**src/rtl/uart_pkg.sv**
```systemverilog
`default_nettype none
// ============================================================================
// Module      : uart_pkg
// Description : Shared state encoding and bit-timing constants for the UART RX.
// Revision    : 1.0 - initial release
// ============================================================================
package uart_pkg;

    typedef enum logic [2:0] {
        IDLE      = 3'd0,
        START     = 3'd1,
        DATA      = 3'd2,
        STOP      = 3'd3,
        WAIT_HIGH = 3'd4
    } rx_state_e;

    // 48 MHz HFOSC / 115200 baud
    localparam int CLKS_PER_BIT_DEFAULT = 417;
    localparam int CLKS_PER_BIT_SIM     = 16;

endpackage : uart_pkg
`default_nettype wire

```
**src/rtl/sync_2ff.sv**
```systemverilog
`default_nettype none
// ============================================================================
// Module      : sync_2ff
// Description : Two-flop synchroniser for asynchronous level inputs.
// Revision    : 1.0 - initial release
// ============================================================================
module sync_2ff #(
    parameter int               WIDTH     = 1,
    parameter logic [WIDTH-1:0] RESET_VAL = '0
) (
    input  logic             clk,
    input  logic             rst,
    input  logic [WIDTH-1:0] i_async,
    output logic [WIDTH-1:0] o_sync
);

    logic [WIDTH-1:0] meta_q;
    logic [WIDTH-1:0] sync_q;

    always_ff @(posedge clk or posedge rst) begin
        if (rst) begin
            meta_q <= RESET_VAL;
            sync_q <= RESET_VAL;
        end else begin
            meta_q <= i_async;
            sync_q <= meta_q;
        end
    end

    assign o_sync = sync_q;

endmodule : sync_2ff
`default_nettype wire

```
**src/rtl/uart_rx_stream.sv**
```systemverilog
`default_nettype none
// ============================================================================
// Module      : uart_rx_stream
// Description : 8N1 UART receiver delivering bytes over a valid/ready stream.
// Revision    : 1.0 - initial release
// ============================================================================
module uart_rx_stream
    import uart_pkg::*;
#(
    parameter int CLKS_PER_BIT = CLKS_PER_BIT_DEFAULT,
    parameter int HALF_BIT     = CLKS_PER_BIT / 2
) (
    input  logic       clk,
    input  logic       rst,
    input  logic       i_rx,
    output logic [7:0] o_data,
    output logic       o_valid,
    input  logic       i_ready,
    output logic       o_frame_err,
    output logic       o_overrun,
    output logic       o_busy
);

    localparam int               c_cnt_w    = $clog2(CLKS_PER_BIT);
    localparam logic [c_cnt_w-1:0] c_bit_last  = c_cnt_w'(CLKS_PER_BIT - 1);
    localparam logic [c_cnt_w-1:0] c_half_last = c_cnt_w'(HALF_BIT - 1);

    if (CLKS_PER_BIT < 4) begin : g_bad_clks_per_bit
        $error("uart_rx_stream: CLKS_PER_BIT must be at least 4");
    end

    logic               rx_s;
    rx_state_e          state_q,  state_d;
    logic [c_cnt_w-1:0] clkcnt_q, clkcnt_d;
    logic [2:0]         bitcnt_q, bitcnt_d;
    logic [7:0]         shift_q,  shift_d;
    logic [7:0]         data_q,   data_d;
    logic               valid_q,  valid_d;
    logic               ferr_q,   ferr_d;
    logic               ovr_q,    ovr_d;

    // Line idles high, so the synchroniser resets to 1 to avoid a false start.
    sync_2ff #(
        .WIDTH     (1),
        .RESET_VAL (1'b1)
    ) u_sync_rx (
        .clk     (clk),
        .rst     (rst),
        .i_async (i_rx),
        .o_sync  (rx_s)
    );

    always_ff @(posedge clk or posedge rst) begin
        if (rst) begin
            state_q  <= IDLE;
            clkcnt_q <= '0;
            bitcnt_q <= '0;
            shift_q  <= '0;
            data_q   <= '0;
            valid_q  <= 1'b0;
            ferr_q   <= 1'b0;
            ovr_q    <= 1'b0;
        end else begin
            state_q  <= state_d;
            clkcnt_q <= clkcnt_d;
            bitcnt_q <= bitcnt_d;
            shift_q  <= shift_d;
            data_q   <= data_d;
            valid_q  <= valid_d;
            ferr_q   <= ferr_d;
            ovr_q    <= ovr_d;
        end
    end

    always_comb begin
        state_d  = state_q;
        clkcnt_d = clkcnt_q;
        bitcnt_d = bitcnt_q;
        shift_d  = shift_q;
        data_d   = data_q;
        valid_d  = valid_q;
        ferr_d   = 1'b0;
        ovr_d    = 1'b0;

        if (valid_q && i_ready) begin
            valid_d = 1'b0;
        end

        unique case (state_q)
            IDLE: begin
                if (!rx_s) begin
                    state_d  = START;
                    clkcnt_d = '0;
                end
            end

            START: begin
                if (clkcnt_q == c_half_last) begin
                    clkcnt_d = '0;
                    bitcnt_d = '0;
                    state_d  = rx_s ? IDLE : DATA;
                end else begin
                    clkcnt_d = clkcnt_q + 1'b1;
                end
            end

            DATA: begin
                if (clkcnt_q == c_bit_last) begin
                    clkcnt_d = '0;
                    shift_d  = {rx_s, shift_q[7:1]};
                    if (bitcnt_q == 3'd7) begin
                        state_d = STOP;
                    end else begin
                        bitcnt_d = bitcnt_q + 3'd1;
                    end
                end else begin
                    clkcnt_d = clkcnt_q + 1'b1;
                end
            end

            STOP: begin
                if (clkcnt_q == c_bit_last) begin
                    clkcnt_d = '0;
                    if (rx_s) begin
                        state_d = IDLE;
                        // Holding register is free if empty or drained this cycle.
                        if (!valid_q || i_ready) begin
                            data_d  = shift_q;
                            valid_d = 1'b1;
                        end else begin
                            ovr_d = 1'b1;
                        end
                    end else begin
                        state_d = WAIT_HIGH;
                        ferr_d  = 1'b1;
                    end
                end else begin
                    clkcnt_d = clkcnt_q + 1'b1;
                end
            end

            WAIT_HIGH: begin
                if (rx_s) begin
                    state_d = IDLE;
                end
            end

            default: begin
                state_d  = IDLE;
                clkcnt_d = '0;
                bitcnt_d = '0;
            end
        endcase
    end

    assign o_data      = data_q;
    assign o_valid     = valid_q;
    assign o_frame_err = ferr_q;
    assign o_overrun   = ovr_q;
    assign o_busy      = (state_q != IDLE);

endmodule : uart_rx_stream
`default_nettype wire

```
**config.mk**
```make
export PLATFORM = ihp-sg13g2
export DESIGN_NAME = uart_rx_stream
export DESIGN_NICKNAME = d
export VERILOG_FILES = /design/src/rtl/uart_pkg.sv /design/src/rtl/sync_2ff.sv /design/src/rtl/uart_rx_stream.sv
export SDC_FILE = /design/constraint.sdc
export NUM_CORES = 1
export LEC_CHECK = 0
export BUFFER_PORTS_ARGS = -buffer_cell sg13g2_buf_4
export CAP_MARGIN = 20
export CORE_ASPECT_RATIO = 0.9
export CORE_MARGIN = 20
export CORE_UTILIZATION = 58
export CTS_CLUSTER_SIZE = 6
export DETAILED_ROUTE_END_ITERATION = 8
export GPL_ROUTABILITY_DRIVEN = 0
export PLACE_DENSITY = 0.81
export SLEW_MARGIN = 25
export SYNTH_ARGS = -nofsm -noshare
export SYNTH_HDL_FRONTEND = slang
export SYNTH_SLANG_ARGS = --single-unit
```
**constraint.sdc**
```tcl
create_clock -name clk -period 1.5 [get_ports clk]
set_input_delay 0.15 -clock clk [delete_from_list [all_inputs] [get_ports clk]]
set_output_delay 0.15 -clock clk [all_outputs]
set_load 0.02 [all_outputs]
```
# --- Yosys cells after proc, flatten, opt, wreduce, memory -nomap -nowiden ---
# Index checks and enable logic that the tools add are counted.
word_totals:
  regBits: 36
  wordCells: 69
  in_bits: 4
op_classes:
  bitwise_logic: 2
  addsub: 2
  mux: 29
  n_eq_ne: 14
  n_reduce_logical: 12
ops:
  columns: ["op", "n"]
  rows:
  - ["one-hot mux 9 bit (4 select lines)", 1]
  - ["two-way mux 3 bit", 10]
  - ["two-way mux 9 bit", 3]
  - ["one-hot mux 3 bit (5 select lines)", 1]
  - ["two-way mux 1 bit", 12]
  - ["!= test 2 bit, second input constant", 6]
  - ["adder 9 x 1 -> 9 bit, second input constant", 1]
  - ["equality test 9 x 8 -> 1 bit, second input constant", 1]
  - ["equality test 9 bit, second input constant", 1]
  - ["one-hot mux 3 bit (3 select lines)", 1]
  - ["AND reduction 4 bit", 2]
  - ["equality test 3 x 2 -> 1 bit, second input constant", 2]
  - ["equality test 3 bit, second input constant", 2]
  - ["AND reduction 6 bit", 1]
  - ["AND reduction 2 bit", 2]
  - ["adder 3 x 1 -> 3 bit, second input constant", 1]
  - ["equality test 3 x 1 -> 1 bit, second input constant", 1]
  - ["zero test 3 bit", 1]
  - ["nonzero test 3 bit", 1]
  - ["OR reduction 3 bit", 1]
  - ["two-way mux 2 bit", 1]
  - ["!= test 2 x 1 -> 1 bit, second input constant", 1]
  - ["NOT 1 bit", 2]
  - ["OR reduction 2 bit", 1]
  - ["other kinds (3)", 3]

# --- Depth between registers and ports, before layout ---
# Gate-level depths: netlist (run 1).
depth:
  ltp_word: 6
  depth_mapped: 7
  depth_no_buf: 5

# --- Cells and area by module ---
# A second synthesis (run 1) with hierarchy kept.
hier_totals:
  cells_unflattened: 162
  hier_area_um2: 3126.0
by_module_without_submodules:
  columns: ["module", "instances", "cells_per_inst", "area_each_um2"]
  rows:
  - ["uart_rx_stream", 1, 157, 3006.3]
  - ["sync_2ff", 1, 5, 119.8]

# --- Worst setup path before layout (run 1) ---
# Ideal clock, no wire load.
synth_path:
  kind: "flip-flop to flip-flop"
  start: "register clkcnt_q[7]"
  end: "register shift_q[1]"
  arrival_time_ps: 972
  synth_period_minus_slack_ps: 1090
  setup_slack_ps: 410
  stages_incl_launch_ff: 7
  required_time_ps: 1382
  n_path_buf: 1
  cell_sequence: "dfrbpq_1 -> nor2b_1 -> nand4_1 -> nor2_2 -> nand2_2 -> buf_8 -> mux2_1"
synth_between:
  elab_chain_cells: 2
synth_rtl:
  columns: ["item", "line", "rtl"]
  rows:
  - ["start: declaration", "uart_rx_stream.sv:34", "logic [c_cnt_w-1:0] clkcnt_q, clkcnt_d;"]
  - ["start signal: assignment", "uart_rx_stream.sv:65", "clkcnt_q <= clkcnt_d;"]
  - ["equality test 9 bit", "uart_rx_stream.sv:108", "if (clkcnt_q == c_bit_last) begin"]
  - ["AND reduction 2 bit (no source line)", null, null]
  - ["end signal: assignment", "uart_rx_stream.sv:67", "shift_q <= shift_d;"]
  - ["end: declaration", "uart_rx_stream.sv:36", "logic [7:0] shift_q, shift_d;"]
# No other way between the ends.
# A chain may end at the register's enable or synchronous reset.

# --- Final worst setup path (run 1) ---
layout_path:
  start: "register clkcnt_q[7]"
  end: "register shift_q[6]"
# Same word-level chain as after synthesis.

==> metrics.md, run 1 <==
| Metric | Value |
|---|---|
| Outcome | `finished clean` |
| Routed Metal3 length | `2349 µm` |
| CTS Root Cell | `buf_4` |
| Max-cap viol count | `0` |
| Synth cell types | `29` |
| Endpoints failing hold | `0` |
| P&R area growth vs syn | `12.64%` |
| Max H-tree Level | `3` |
| Placement Cell Area | `3406 µm²` |
| Flop-to-flop setup slack | `220 ps` |
| Worst skew pair latency | `220 ps` |
| Initial antenna violation count | `0` |
| Sw Ratio | `21.09%` |
| Yosys warns | `1` |
| Highest fanout seen on the critical path | `8` |
| Sw power | `470.6 µW` |
| Share of the synthesized area in the top cell type | `55.83%` |
| Vias in the first global route | `1394` |
| I/O Pins | `16` |
| Hold Path Origin | `i_rx` |
| Grt ovf | `0` |
| R2R Path Start | `clkcnt_q[7]$_DFFE_PP0P_` |
| Setup_tns | `0 ps` |
| Hold/Removal Path Class | `in -> reg` |
| Setup Skew | `6.379 ps` |
| Post-Synthesis Cells | `170` |
| Startpoint Class | `register` |
| Endpoints failing setup | `0` |
| Die H | `110.0 µm` |
| Prevailing post-synth register cell | `dfrbpq_1` |
| Count leader, synth | `dfrbpq_1` |
| Power Density | `627.1 nW/µm²` |
| CTS resizes | `0` |
| Mean Syn Cell Area | `18.58 µm²` |
| DIE AREA | `12960 µm²` |
| # Taps | `0` |
| Worst EP arrival | `1380 ps` |
| Largest net degree at the start of global routing | `9` |
| Power Internal | `1.760 mW` |
| Worst vdd ir | `4.501 mV` |
| Core area | `4966 µm²` |
| Max Slew Vio Count | `0` |
| # diodes | `0` |
| Metal4 wire length | `141 µm` |
| Total track usage | `5.906%` |
| Max_slew headroom | `89.34%` |
| Mapped cell area | `3159 µm²` |
| # hold bufs at CTS | `0` |
| Area leader, netlist | `dfrbpq_1` |
| Logic pwr share | `14.4%` |
| Max Clk Rate | `780.3 MHz` |
| Crit Path Class | `reg -> reg` |
| WL Metal2 | `2505 µm` |
| CTS Sinks | `36` |
| Sequential-to-total area share from yosys stat | `55.83%` |
| Routed len/inst | `24.44 µm` |
| Yosys reg bits | `36` |
| Router iterations before antenna repair | `4` |
| RSZ-0062 raised after global routing | `no` |
| Worst Path Required | `1600 ps` |
| Nets | `207` |
| Critical Path Start | `clkcnt_q[7]$_DFFE_PP0P_` |
| Total CTS buffers | `9` |
| CTS clock-pin slew for the worst setup and hold paths | `40 ps` |
| Flop pwr share | `65.7%` |
| DRT iter0 DRCs | `154` |
| Fin worst setup slack | `218.4 ps` |
| First-pass GRT wire length | `8438 µm` |
| Via count | `1350` |
| Commonest cells in the synthesized netlist | `36 x dfrbpq_1, 18 x mux2_1, 13 x a21oi_1, 13 x o21ai_1, 12 x inv_1` |
| Worst slew pin tran | `267.2 ps` |
| Layout cell share with drive strength beyond 1 | `15.12%` |
| DR DRC count | `0` |
| Syn Nets | `174` |
| Tcrit/Tclk final | `85.44%` |
| Placement Rows | `17` |
| Port buffer count | `15` |
| CP endpoint kind | `register` |
| Setup slack at placement | `242.1 ps` |
| Post-route cell area | `3558 µm²` |
| Synth area leaders | `dfrbpq_1 56%, mux2_1 10%, a21oi_1 3.7%` |
| CTS tree | `done` |
| Routed Wire Length | `5011 µm` |
| Via/cell ratio | `6.585` |
| Clock Tree Buf Depth | `2` |
| Static leakage | `110.9 nW` |
| ANT nets after route | `0` |
| Die Width | `117.8 µm` |
| Post-CTS Setup Inserts | `0` |
| DP Wirelength | `3794 µm` |
| Clock power share | `19.9%` |
| Period minus WS final | `1282 ps` |
| Initial core utilization | `63.61%` |
| Max-fanout violation count | `0` |
-- through the flow --
stage / power, mW / util, % / hold slack [ps] / std cells
detailed placement: 1.794 / 68.58 / 188.3 / 192
floorplan: 1.706 / - / 183.6 / 170
finish: 2.231 / 71.65 / 48.26 / 205
global route: 2.330 / 71.65 / 28.98 / 205
CTS: 2.241 / 71.65 / 42.08 / 205
global placement: 1.779 / 68.58 / 185.1 / 192
-- cells in the final DEF, fill, tap and decap left out --
cell and instances:
dfrbpq_1 36, buf_4 24, mux2_1 18, inv_1 16, a21oi_1 13, o21ai_1 13, buf_1 11, nand2_1 10
nor2_1 10, nand3_1 8, nor3_1 6, nor2b_1 5, nand4_1 5, and2_1 4, xnor2_1 4, nor2_2 2
nand2_2 2, or2_1 2, nand2b_1 2, nor4_1 2, a221oi_1 2, xor2_1 2, a22oi_1 2, buf_2 2
nand3b_1 1, or3_1 1, or2_2 1, and4_1 1
-- state kept, by name (all words and copies together), names as in the netlist --
signal	count
bitcnt_q	3
clkcnt_q	9
o_data	8
o_frame_err	1
o_overrun	1
o_valid	1
shift_q	8
state_q	3
u_sync_rx.meta_q	1
u_sync_rx.o_sync	1
-- layout make-up --
| type | count | area, µm² |
|---|---|---|
| Inverter | 12 | 65.32 |
| Clock inverter | 4 | 21.77 |
| Multi-Input combinational cell | 116 | 1261 |
| Clock buffer | 9 | 130.6 |
| Timing Repair Buffer | 28 | 315.7 |
| Sequential cell | 36 | 1764 |
| Fill cell | 215 | 1408 |
-- metal layers --
layer	share of wire, %	GRT usage [%]	vias to the layer above
Metal4	2.8	0	5
Metal1	-	-	684
Metal2	50	14.43	628
Metal3	47	9.752	33
Metal5	0.28	0	-
-- cells by family (layout without fill, tap and decap cells) --
family / Yosys count / in the layout / synth area share (%)
buffers and inverters: 18 / 53 / 4.251
and+or+nand+nor: 62 / 62 / 17.75
DFF: 36 / 36 / 55.83
xor gates and xnor gates: 6 / 6 / 2.757
AOI/OAI and AO/OA: 30 / 30 / 9.073
muxes: 18 / 18 / 10.34
-- worst max-delay path, cell delays in order (launching register included) --
cell and delay, ps:
dfrbpq_1 240, nor2b_1 130, nand4_1 180, nor2_2 160, nand2_2 90, buf_1 190
mux2_1 180
-- power by group through the flow --
stage / combinational, mW / sequential, mW / clock (mW)
after floorplan: 0.243 / 1.46 / 0
after global placement: 0.303 / 1.48 / 0
after detailed placement: 0.314 / 1.48 / 0
after CTS: 0.317 / 1.47 / 0.458
after global routing: 0.359 / 1.47 / 0.497
final: 0.320 / 1.47 / 0.444
-- path summary, 6_finish.rpt --
check                                              to  depth (start not counted)
setup reg to reg               shift_q[6]$_DFFE_PP0P_                          6
setup / recovery               shift_q[6]$_DFFE_PP0P_                          6
hold / removal             u_sync_rx.meta_q$_DFF_PP1_                          2
max in group asynchronous      shift_q[0]$_DFFE_PP0P_                          4
hold reg to reg            u_sync_rx.o_sync$_DFF_PP1_                          0
min in group asynchronous     clkcnt_q[8]$_DFFE_PP0P_                          2
Power figures use the tool's default switching activity.
==> run 2, diff against run 1 <==
- ABC_AREA: unset -> 1
==> metrics.md, run 2 <==
| Metric | Value |
|---|---|
| Outcome | `finished clean (unchanged)` |
| Worst skew pair latency | `220 ps (about the same)` |
| # hold bufs at CTS | `0 (unchanged)` |
| Vias in the first global route | `1452 (was 1394)` |
| Largest Register | `clkcnt_q (unchanged)` |
| Initial antenna violation count | `0 (unchanged)` |
| Worst vdd ir | `8.841 mV (was 4.501 mV)` |
| CTS resizes | `0 (unchanged)` |
| Max Slew Vio Count | `0 (unchanged)` |
| Share of the synthesized area in the top cell type | `55.93% (was 55.83%)` |
| Via count | `1400 (was 1350)` |
| P&R area growth vs syn | `13.12% (was 12.64%)` |
| Total track usage | `5.466% (was 5.906%)` |
| Grt ovf | `0 (unchanged)` |
| DRT iter0 DRCs | `78 (was 154)` |
| Worst path bufs/invs | `3 (was 1)` |
| Synth area leaders | `dfrbpq_1 56%, nand2_1 10%, o21ai_1 6.6% (was dfrbpq_1 56%, mux2_1 10%, a21oi_1 3.7%)` |
| Mapped cell area | `3153 µm² (was 3159 µm²)` |
| Worst slew pin tran | `232.7 ps (was 267.2 ps)` |
| Static leakage | `102.8 nW (was 110.9 nW)` |
| CTS Root Cell | `buf_4 (unchanged)` |
| ANT nets after route | `0 (unchanged)` |
| Startpoint Class | `register (unchanged)` |
| Core area | `4966 µm² (unchanged)` |
| Router iterations before antenna repair | `4 (unchanged)` |
| Post-Synthesis Cells | `208 (was 170)` |
| CP Cell Sequence | `inv_1 > nand2_2 > inv_1 > nand2_2 > nor2_1 > nand3_1 > buf_1 > o21ai_1 (was nor2b_1 > nand4_1 > nor2_2 > nand2_2 > buf_1 > mux2_1)` |
| Worst EP arrival | `1270 ps (was 1380 ps)` |
| CP endpoint kind | `register (unchanged)` |
| # Taps | `0 (unchanged)` |
| Max Clk Rate | `841.4 MHz (was 780.3 MHz)` |
| DIE AREA | `12940 µm² (was 12960 µm²)` |
| WL Metal2 | `2355 µm (was 2505 µm)` |
| RSZ-0062 raised after global routing | `no (unchanged)` |
| Clock Tree Buf Depth | `2 (unchanged)` |
| Setup Skew | `5.550 ps (was 6.379 ps)` |
| Post-route cell area | `3567 µm² (was 3558 µm²)` |
| Power Density | `667.2 nW/µm² (was 627.1 nW/µm²)` |
| Total design power | `2.380 mW (was 2.231 mW)` |
| Fill count | `248 (was 215)` |
| Placement Rows | `17 (unchanged)` |
| Routed len/inst | `18.70 µm (was 24.44 µm)` |
| Synth cell types | `19 (was 29)` |
| Layout Utilization | `71.83% (was 71.65%)` |
| Tcrit/Tclk final | `79.23% (was 85.44%)` |
| Nets | `246 (was 207)` |
| Area of the multi-input gates | `1199 µm² (was 1261 µm²)` |
| Max_slew headroom | `90.72% (was 89.34%)` |
| DP Wirelength | `3618 µm (was 3794 µm)` |
| Routed Metal3 length | `2115 µm (was 2349 µm)` |
| Die H | `110.0 µm (about the same)` |
| Commonest cells in the synthesized netlist | `45 x nand2_1, 36 x dfrbpq_1, 28 x nor2_1, 26 x inv_1, 23 x o21ai_1 (was 36 x dfrbpq_1, 18 x mux2_1, 13 x a21oi_1, 13 x o21ai_1, 12 x inv_1)` |
| Worst Path Required | `1580 ps (was 1600 ps)` |
| Total CTS buffers | `9 (unchanged)` |
| Period minus WS final | `1188 ps (was 1282 ps)` |
| Sequential-to-total area share from yosys stat | `55.93% (was 55.83%)` |
| Worst path max stage delay | `210 ps (was 240 ps)` |
| Port buffer count | `15 (unchanged)` |
| Hold/Removal Path Class | `in -> reg (unchanged)` |
| CTS clock-pin slew for the worst setup and hold paths | `40 ps (about the same)` |
| Highest fanout seen on the critical path | `8 (unchanged)` |
| Setup_tns | `0 ps (unchanged)` |
| DR DRC count | `0 (unchanged)` |
| Hold_ws | `55.45 ps (was 48.26 ps)` |
| Die Width | `117.7 µm (was 117.8 µm)` |
| # diodes | `0 (unchanged)` |
| Crit Path Class | `reg -> reg (unchanged)` |
| Yosys warns | `1 (unchanged)` |
| CTS Sinks | `36 (unchanged)` |
| Metal4 wire length | `89 µm (was 141 µm)` |
| Area leader, netlist | `dfrbpq_1 (unchanged)` |
| Layout cell share with drive strength beyond 1 | `13.93% (was 15.12%)` |
| Largest net degree at the start of global routing | `9 (unchanged)` |
| Most common cell after layout, fill and taps aside | `nand2_1 (was dfrbpq_1)` |
| Post-CTS Setup Inserts | `0 (unchanged)` |
| Placement Cell Area | `3415 µm² (was 3406 µm²)` |
| Count leader, synth | `nand2_1 (was dfrbpq_1)` |
| Number of flip-flops in the largest register | `9 (unchanged)` |
| Crit-path slowest cell | `dfrbpq_1 (unchanged)` |
| Max-cap viol count | `0 (unchanged)` |
| Max H-tree Level | `3 (unchanged)` |
| Most frequent cells in the layout | `45 x nand2_1, 36 x dfrbpq_1, 30 x inv_1 (was 36 x dfrbpq_1, 24 x buf_4, 18 x mux2_1)` |
| Initial core utilization | `63.50% (was 63.61%)` |
| CP delay by family, top | `simple AND/OR/NAND/NOR gates (unchanged)` |
| Prevailing post-synth register cell | `dfrbpq_1 (unchanged)` |
| Sequential cell area | `1764 µm² (unchanged)` |
| Endpoints failing setup | `0 (unchanged)` |
| Yosys reg bits | `36 (unchanged)` |
| Syn Nets | `212 (was 174)` |
| Mean Syn Cell Area | `15.16 µm² (was 18.58 µm²)` |
| CTS tree | `done (unchanged)` |
| Endpoints failing hold | `0 (unchanged)` |
| Max-fanout violation count | `0 (unchanged)` |
| Routed Wire Length | `4562 µm (was 5011 µm)` |
| Via/cell ratio | `5.738 (was 6.585)` |
| First-pass GRT wire length | `8078 µm (was 8438 µm)` |
| I/O Pins | `16 (unchanged)` |
[run 2: changes by cell type after synthesis, sizes merged, moves of 10 or more]
cell   previous run  this run
a21oi            13         3
inv              12        27
mux2             18         0
nand2            12        49
nand3             8        18
nor2             12        30
o21ai            13        23
[run 2: area by class of cell]
cell class	instances	share of cell area [%]
flip-flops and latches	36	49.44
clock buffers	9	3.662
clock inverters	4	0.6104
repair buffers	26	8.393
multi-input cells	142	33.62
inverters	27	4.273
[run 2: power by group]
part | switching [mW] | internal, mW | total (mW)
registers | 0.0542 | 1.42 | 1.47
clock network | 0.214 | 0.227 | 0.441
logic | 0.305 | 0.159 | 0.464
[run 2: per-layer routing]
| metal | vias up | global-route usage, % | share of wire (%) |
|---|---|---|---|
| Metal1 | 756 | - | - |
| Metal2 | 615 | 13.70 | 52 |
| Metal3 | 27 | 8.760 | 46 |
| Metal4 | 2 | 0 | 2.0 |
| Metal5 | - | 0 | 0.022 |
[run 2: worst paths after layout]
kind                                             from                          to  slack, ps  cells past startpoint
hold reg to reg            u_sync_rx.meta_q$_DFF_PP1_  u_sync_rx.o_sync$_DFF_PP1_        200                      0
min in group asynchronous                         rst     bitcnt_q[2]$_DFFE_PP0P_        330                      3
setup / recovery               state_q[2]$_DFFE_PP0P_       o_data[3]$_DFFE_PP0P_        310                      8
max in group asynchronous                         rst     clkcnt_q[5]$_DFFE_PP0P_        910                      4
hold / removal                                   i_rx  u_sync_rx.meta_q$_DFF_PP1_         60                      2
setup reg to reg               state_q[2]$_DFFE_PP0P_       o_data[3]$_DFFE_PP0P_        310                      8
[run 2: cell families after synthesis]
| logic type | Yosys count | share of synthesized area (%) |
|---|---|---|
| AO/OA/AOI/OAI | 26 | 7.480 |
| XOR/XNOR | 3 | 1.381 |
| buffers and inverters | 30 | 6.041 |
| flip-flops | 36 | 55.93 |
| AND/OR/NAND/NOR | 113 | 29.17 |
[run 2: worst register-to-register path: stages, from the launching register on]
cell and delay (ps):
dfrbpq_1 210, inv_1 90, nand2_2 70, inv_1 80
nand2_2 60, nor2_1 100, nand3_1 160, buf_1 180
o21ai_1 110
[run 2: per-stage QoR]
stage,std cells,worst slack (ps)
final,244,311.5
after global routing,244,170.5
after floorplan,208,471.7
after detailed placement,231,346.5
after global placement,231,386.3
after CTS,244,330.6
